## src/rtl/seq_hit_counter_pkg.sv

```systemverilog
// Shared definitions for the freqcnt hit counter: state encoding and default sizes.
package seq_hit_counter_pkg;

  localparam logic [1:0] IDLE = 2'd0;
  localparam logic [1:0] GATE = 2'd1;
  localparam logic [1:0] HOLD = 2'd2;

  typedef enum logic [1:0] {
    ST_IDLE = IDLE,
    ST_GATE = GATE,
    ST_HOLD = HOLD
  } state_e;

  localparam int DEF_GATE_CYCLES = 1000;
  localparam int DEF_CNT_W       = 16;

  // Timer must hold GATE_CYCLES-1; a one-cycle gate still needs one bit.
  function automatic int timer_w(input int n);
    return (n > 1) ? $clog2(n) : 1;
  endfunction

endpackage

```

## src/rtl/seq_hit_counter_gate_timer.sv

```systemverilog
// Gate window down-counter: load GATE_CYCLES-1, decrement on request, flag zero.
module gate_timer
  import seq_hit_counter_pkg::*;
#(
  parameter int GATE_CYCLES = DEF_GATE_CYCLES
) (
  input  logic clk,
  input  logic rst,
  input  logic load,
  input  logic dec,
  output logic last
);

  localparam int TW = timer_w(GATE_CYCLES);

  logic [TW-1:0] tmr_q, tmr_d;

  always_comb begin
    tmr_d = tmr_q;
    if (load)
      tmr_d = TW'(GATE_CYCLES - 1);
    else if (dec && (tmr_q != '0))
      tmr_d = tmr_q - TW'(1);
  end

  always_ff @(posedge clk) begin
    if (rst) tmr_q <= '0;
    else     tmr_q <= tmr_d;
  end

  assign last = (tmr_q == '0);

endmodule

```

## src/rtl/seq_hit_counter.sv

```systemverilog
// Gated match counter: counts hit pulses over a fixed window, offers result via valid/ready.
// state | meaning: IDLE wait for start | GATE counting hits | HOLD result offered, hits lost
module seq_hit_counter
  import seq_hit_counter_pkg::*;
#(
  parameter int GATE_CYCLES = DEF_GATE_CYCLES,
  parameter int CNT_W       = DEF_CNT_W
) (
  input  logic             clk,
  input  logic             rst,
  input  logic             hit,
  input  logic             start,
  input  logic             cont,
  input  logic             count_ready,
  output logic             busy,
  output logic [CNT_W-1:0] count,
  output logic             count_valid,
  output logic             overflow
);

  state_e             state_q, state_d;
  logic [CNT_W-1:0]   acc_q, acc_d, acc_nxt;
  logic               ovf_q, ovf_d, ovf_nxt;
  logic [CNT_W-1:0]   count_q, count_d;
  logic               overflow_q, overflow_d;
  logic               valid_q, valid_d;
  logic               busy_q, busy_d;
  logic               tmr_load, tmr_dec, tmr_last;

  gate_timer #(.GATE_CYCLES(GATE_CYCLES)) u_gate_timer (
    .clk  (clk),
    .rst  (rst),
    .load (tmr_load),
    .dec  (tmr_dec),
    .last (tmr_last)
  );

  // Saturating increment; the flag stays set for the rest of the window.
  always_comb begin
    acc_nxt = acc_q;
    ovf_nxt = ovf_q;
    if (hit) begin
      if (acc_q == {CNT_W{1'b1}}) ovf_nxt = 1'b1;
      else                        acc_nxt = acc_q + CNT_W'(1);
    end
  end

  always_comb begin
    state_d    = state_q;
    acc_d      = acc_q;
    ovf_d      = ovf_q;
    count_d    = count_q;
    overflow_d = overflow_q;
    valid_d    = valid_q;
    tmr_load   = 1'b0;
    tmr_dec    = 1'b0;
    case (state_q)
      ST_IDLE: begin
        if (start) begin
          state_d  = ST_GATE;
          acc_d    = '0;
          ovf_d    = 1'b0;
          tmr_load = 1'b1;
        end
      end
      ST_GATE: begin
        acc_d = acc_nxt;
        ovf_d = ovf_nxt;
        if (tmr_last) begin
          count_d    = acc_nxt;
          overflow_d = ovf_nxt;
          valid_d    = 1'b1;
          state_d    = ST_HOLD;
        end else begin
          tmr_dec = 1'b1;
        end
      end
      ST_HOLD: begin
        if (valid_q && count_ready) begin
          valid_d = 1'b0;
          if (cont) begin
            state_d  = ST_GATE;
            acc_d    = '0;
            ovf_d    = 1'b0;
            tmr_load = 1'b1;
          end else begin
            state_d = ST_IDLE;
          end
        end
      end
      default: state_d = ST_IDLE;
    endcase
    busy_d = (state_d != ST_IDLE);
  end

  always_ff @(posedge clk) begin
    if (rst) begin
      state_q    <= ST_IDLE;
      acc_q      <= '0;
      ovf_q      <= 1'b0;
      count_q    <= '0;
      overflow_q <= 1'b0;
      valid_q    <= 1'b0;
      busy_q     <= 1'b0;
    end else begin
      state_q    <= state_d;
      acc_q      <= acc_d;
      ovf_q      <= ovf_d;
      count_q    <= count_d;
      overflow_q <= overflow_d;
      valid_q    <= valid_d;
      busy_q     <= busy_d;
    end
  end

  assign busy        = busy_q;
  assign count       = count_q;
  assign count_valid = valid_q;
  assign overflow    = overflow_q;

endmodule

```

## config.mk

```make
export PLATFORM = asap7
export DESIGN_NAME = seq_hit_counter
export DESIGN_NICKNAME = d
export VERILOG_FILES = /design/src/rtl/seq_hit_counter_pkg.sv /design/src/rtl/seq_hit_counter_gate_timer.sv /design/src/rtl/seq_hit_counter.sv
export SDC_FILE = /design/constraint.sdc
export NUM_CORES = 1
export LEC_CHECK = 0
export BUFFER_PORTS_ARGS = -buffer_cell BUFx2_ASAP7_75t_R
export CORE_MARGIN = 1.2
export CORE_UTILIZATION = 50
export CORNER = TC
export CTS_CLUSTER_DIAMETER = 30
export DETAILED_ROUTE_END_ITERATION = 16
export PLACE_DENSITY = 0.7
export SYNTH_ARGS = -nofsm -noshare
export SYNTH_HDL_FRONTEND = slang
export SYNTH_SLANG_ARGS = --single-unit
```

## constraint.sdc

```tcl
# times in ps, capacitances in fF
create_clock -name clk -period 350 [get_ports clk]
set_input_delay 17.5 -clock clk [delete_from_list [all_inputs] [get_ports clk]]
set_output_delay 17.5 -clock clk [all_outputs]
set_load 2 [all_outputs]
```

==> run metrics, run 1 <==
critical path class reg2reg; first-pass iteration count of the detailed router 4; Lkg Pwr 36.7 nW; CP max FO 7; via count 2,812; RR Startpoint acc_q[0]; post-CTS setup buffers 0; Max-slew headroom 56.3%; Final Cycle Share between 90% and 100%; M2 wire length between 200 and 300 um; Cell Int Power 0.000227 W; Routed M3 length between 300 and 400 um; commonest non-fill, non-tap cells in the layout DFFHQNx1, INVx1, BUFx2; Seq. cell area 14.0 um^2; first-pass GRT wire length about 1100 um; I/O pins 25; root buffer cell BUFx2; n_diodes 0; P per Cell Area 7650 mW/mm^2; starting density of the core 52.8%; Synth Register Bits 48; final hold viol count 0; Overflow after GRT 0; Final HPWL DP 480 um; Synth Flop Type DFFHQNx1; register area share after synthesis 36.7%; status finished clean; Setup Skew 6.14 ps; maximum operating frequency 3.17 GHz; Final min period 315 ps; CTS Buf Count 5; P&R area growth vs syn 10.2%; min-delay worst type in2reg; WL/cell around 1.8 um; cells after synthesis between 300 and 400; commonest non-fill, non-tap cell in the layout DFFHQNx1; CP Launch Type flop; setup violators final 0; I/O Buffers 24; placed cells ~380; Layout fillers 404; GPL Wtd Cong roughly 0.54; FF-to-FF setup slack 35 ps; Hold Crit Start start; Avg Inst Size Synth ~0.13 um^2; Routed Antenna Nets 0; DR iter-0 viols 118; Die H ~11 um; Setup TNS Final 0 ps; YS warnings 1; clock group share of total power a little under a quarter; CTS Sinks 48; NetSw 0.0000944 W; Worst-path clk slew about 42 ps; core area roughly 72 um^2; multi-input logic area about 21 um^2; Hold Buf Count CTS 0; Slew @ Worst Pin 140 ps; VDD IR-drop max between 2 and 2.5 mV; CTS tree built; All-Layer GR Usage 6.81%; worst endpoint required time 394 ps; Final Max Slew Viols 0; clock latency on the worst-skew pair 56 ps; switching portion of total power 29.3%; critical path data arrival time 359 ps; die width 11.1 um; CP endpoint kind flop; Hold Path End acc_q[2]; DR vias/cell approximately 7.2; Cell Area, Synth 38.2 um^2; worst reg-to-reg path cell count 5; RSZ-0062 raised after global routing false; combinational share of power 21.5%; die area between 100 and 150 um^2; largest net degree at the start of global routing 36; syn_nets ~300; Row Count 31; Final Non-Filler Cells 392; Hold Crit Depth 3; layout cell share with drive strength beyond 1 27.0%; reg2reg end count[9]; Max Cap Viol 0; CTS resizes 0; Yosys cell types 35; vias in the first global route approximately 2,500; drt total wl 689 um; routed wl M4 ~50 um; asr flop ratio synth 0%; H-tree levels 2; # DRC 0; Seq pwr share between 50 and 60%; net count reported at finish 335; clk buf depth 2
[worst max-delay path, stage by stage, from the launching register on]
cell      delay (ps)
DFFHQNx1          74
OR4x2             59
OR5x1             75
OR3x1             46
INVx1             15
AO221x2           33
[flip-flops by register name (all words and copies together), names as in the netlist]
name and cells:
count 16, acc_q 16, busy 1, overflow 1, u_gate_timer.tmr_q 10, count_valid 1
ovf_q 1, state_q 2
[worst max-delay path by stage]
stage / from / slack [ps] / endpoint
finish: acc_q[0] / 35 / count[9]
global route: acc_q[0] / 26 / count[9]
CTS: acc_q[0] / 37 / count[9]
detailed placement: acc_q[0] / 41 / count[9]
global placement: acc_q[1] / 44 / count[9]
floorplan: acc_q[2] / 53 / count[9]
[metrics by stage]
stage / hold slack (ps) / utilization (%) / power, W / instance area (um^2) / worst slack (ps)
after global placement: 63.1 / 57.3 / 0.000254 / 41.4 / 44.4
after detailed placement: 63.5 / 57.3 / 0.000254 / 41.4 / 41.1
final: 10.9 / 58.1 / 0.000322 / 42.0 / 34.9
after global routing: 9.88 / 58.1 / 0.000330 / 42.0 / 26.3
after CTS: 9.73 / 58.1 / 0.000323 / 42.0 / 36.8
after floorplan: 46.0 / - / 0.000244 / 38.2 / 53.2
[final cells by class]
class / count / area share [%]
multi-input combinational: 200 / 50.1
timing repair buffer: 36 / 6.80
inverter: 38 / 3.99
clock buffer: 8 / 1.49
sequential: 48 / 33.3
tap: 62 / 4.30
[kinds of logic after synthesis]
kind of cell | share of synthesized area (%)
AOI/OAI and AO/OA | 23.5
xor gates and xnor gates | 2.10
and+or+nand+nor | 29.6
buffers and inverters | 8.06
DFF | 36.7
[layer usage]
metal	track usage (%)	vias to the layer above	share of wire, %
M5	2.22	0	3.0
M7	0	-	0
M2	15.8	1514	43
M1	-	1135	-
M4	1.17	20	7.3
M3	13.7	143	47
M6	0	0	0
[Yosys cell counts (all sizes together) (12+ instances only)]
library cell,n,area [um^2]
DFFHQN,48,14.0
INV,38,1.68
AND3,29,2.54
AOI21,21,2.45
BUF,17,1.40
NOR2,17,1.49
OR3,17,1.49
AO221,13,1.92
AND2,12,1.05
NAND2,12,1.05
OR4,12,1.24
[power groups by stage]
stage	Sequential (W)	Clock [W]	Combinational [W]
finish	0.000178	0.0000747	0.0000690
global route	0.000178	0.0000799	0.0000718
CTS	0.000178	0.0000756	0.0000692
detailed placement	0.000185	0	0.0000689
global placement	0.000185	0	0.0000690
floorplan	0.000185	0	0.0000596
(Power assumes the default switching activity.)
==> run 2: changes to the inputs <==
--- a/config.mk
+++ b/config.mk
@@ -7,11 +7,12 @@
 export LEC_CHECK = 0
 export BUFFER_PORTS_ARGS = -buffer_cell BUFx2_ASAP7_75t_R
 export CORE_MARGIN = 1.2
-export CORE_UTILIZATION = 50
+export CORE_UTILIZATION = 60
 export CORNER = TC
 export CTS_CLUSTER_DIAMETER = 30
 export DETAILED_ROUTE_END_ITERATION = 16
-export PLACE_DENSITY = 0.7
+export GPL_TIMING_DRIVEN = 0
+export PLACE_DENSITY = 0.82
 export SYNTH_ARGS = -nofsm -noshare
 export SYNTH_HDL_FRONTEND = slang
 export SYNTH_SLANG_ARGS = --single-unit
==> run metrics, run 2 (same netlist as run 1, synthesis figures left out) <==
n_diodes 0 (unchanged); Setup Skew 5.87 ps (was 6.14 ps); # DRC 0 (unchanged); CP peak stage delay 78 ps (was 75 ps); VDD IR-drop max 1.90 mV (was 2.27 mV); first-pass GRT wire length 1180 um (was 1120 um); Row Count 28 (was 31); commonest non-fill, non-tap cells in the layout DFFHQNx1, BUFx2, INVx1 (was DFFHQNx1, INVx1, BUFx2); CTS tree built (unchanged); Layout fillers 330 (was 404); WL/cell 1.84 um (was 1.76 um); maximum operating frequency 3.15 GHz (was 3.17 GHz); drt total wl 716 um (was 689 um); multi-input logic area 21.1 um^2 (unchanged); die area 108 um^2 (was 124 um^2); net count reported at finish 339 (was 335); Hold Crit Start rst (was start); Die H 10.4 um (was 11.1 um); starting density of the core 64.0% (was 52.8%); final hold viol count 0 (unchanged); Max-slew headroom 71.9% (was 56.3%); Post-Place Cell Area 41.5 um^2 (was 41.4 um^2); DR vias/cell 7.50 (was 7.17); I/O pins 25 (unchanged); critical path data arrival time 363 ps (was 359 ps); CP max FO 7 (unchanged); design area 42.1 um^2 (was 42.0 um^2); CP Launch Type flop (unchanged); CP endpoint kind flop (unchanged); Final Cycle Share 90.8% (was 90.0%); RSZ-0062 raised after global routing false (unchanged); post-CTS setup buffers 0 (unchanged); P per Cell Area 7650 mW/mm^2 (about the same); worst-path cell chain OR4x2 > OR5x1 > BUFx6f > OR3x1 > INVx1 > AO221x2 (was OR4x2 > OR5x1 > OR3x1 > INVx1 > AO221x2); DR iter-0 viols 93 (was 118); CP top delay family simple AND/OR/NAND/NOR gates (unchanged); Slowest-stage cell, CP DFFHQNx1 (was OR5x1); core area 59.6 um^2 (was 72.3 um^2); Routed Antenna Nets 0 (unchanged); min-delay worst type in2reg (unchanged); Setup TNS Final 0 ps (unchanged); status finished clean (unchanged); Final HPWL DP 529 um (was 480 um); Lkg Pwr 36.7 nW (about the same); RR Startpoint acc_q[2] (was acc_q[0]); clk buf depth 2 (unchanged); layout cell share with drive strength beyond 1 27.8% (was 27.0%); largest net degree at the start of global routing 14 (was 36); Overflow after GRT 0 (unchanged); H-tree levels 2 (unchanged); Hold Crit Depth 3 (unchanged); Final Max Slew Viols 0 (unchanged); die width 10.4 um (was 11.1 um); Slew @ Worst Pin 89.8 ps (was 140 ps); worst reg-to-reg path cell count 6 (was 5); Hold WS 4.91 ps (was 10.9 ps); Worst Path Buf+Inv 2 (was 1); clock latency on the worst-skew pair 57 ps (was 56 ps); commonest non-fill, non-tap cell in the layout DFFHQNx1 (unchanged); Final min period 318 ps (was 315 ps); Max Cap Viol 0 (unchanged); total power 0.000322 W (about the same); critical path class reg2reg (unchanged); FF-to-FF setup slack 32 ps (was 35 ps); Seq. cell area 14.0 um^2 (unchanged); I/O Buffers 23 (was 24); vias in the first global route 2,658 (was 2,525); root buffer cell BUFx2 (unchanged); Worst-path clk slew 42 ps (about the same); setup violators final 0 (unchanged); CTS Sinks 48 (unchanged); first-pass iteration count of the detailed router 4 (unchanged); reg2reg end count[9] (unchanged); worst endpoint required time 395 ps (was 394 ps); via count 2,926 (was 2,812); Hold Path End acc_q[2] (unchanged); CTS Buf Count 5 (unchanged); All-Layer GR Usage 8.18% (was 6.81%); GPL Wtd Cong 0.553 (was 0.542); CTS resizes 0 (unchanged); Hold Buf Count CTS 0 (unchanged); P&R area growth vs syn 10.3% (was 10.2%)
run 2: changes by cell type in the layout (fill, tap and decap cells not counted):
cell	delta
BUFx2	+11
BUFx3	-8
BUFx4f	+1
run 2: stage by stage:
stage,cells,setup WS [ps],utilization (%)
detailed placement,382,39.0,69.6
global placement,382,38.9,69.6
floorplan,303,53.2,-
finish,390,32.3,70.6
global route,390,25.4,70.6
CTS,390,35.2,70.6
run 2: per-layer routing:
metal / track usage (%) / routed length [um]
M5: 1.84 / 16
M4: 2.44 / 74
M3: 16.8 / 352
M6: 0 / 0
M7: 0 / 0
M2: 18.4 / 273
run 2: worst max-delay path by stage:
| stage | start | end | slack [ps] | depth (start not counted) |
|---|---|---|---|---|
| 6_report | acc_q[2] | count[9] | 32 | 6 |
| 5_1_grt | acc_q[2] | count[13] | 25 | 6 |
| 4_1_cts | acc_q[2] | count[13] | 35 | 6 |
| 3_5_place_dp | acc_q[2] | count[9] | 39 | 6 |
| 3_3_place_gp | acc_q[2] | count[9] | 39 | 6 |
| 2_1_floorplan | acc_q[2] | count[9] | 53 | 6 |
run 2: area by class of cell:
type                       instances  share of cell area, %
sequential                        48                   33.3
clock buffer                       8                   1.49
multi-input combinational        200                   50.1
inverter                          38                   3.98
timing repair buffer              23                   3.98
buffer                            17                   3.33
tap                               56                   3.88
run 2: power breakdown:
part	total (W)	internal (W)	switching, W	leakage (nW)
clock network	0.0000747	0.0000253	0.0000494	0.614
registers	0.000178	0.000171	0.00000664	10.6
logic	0.0000693	0.0000298	0.0000395	25.5
total	0.000322	0.000226	0.0000955	36.7
run 2: tightest hold or removal path: stages:
cell     delay (ps)
BUFx3            20
NOR2x1           16
AO221x1          28
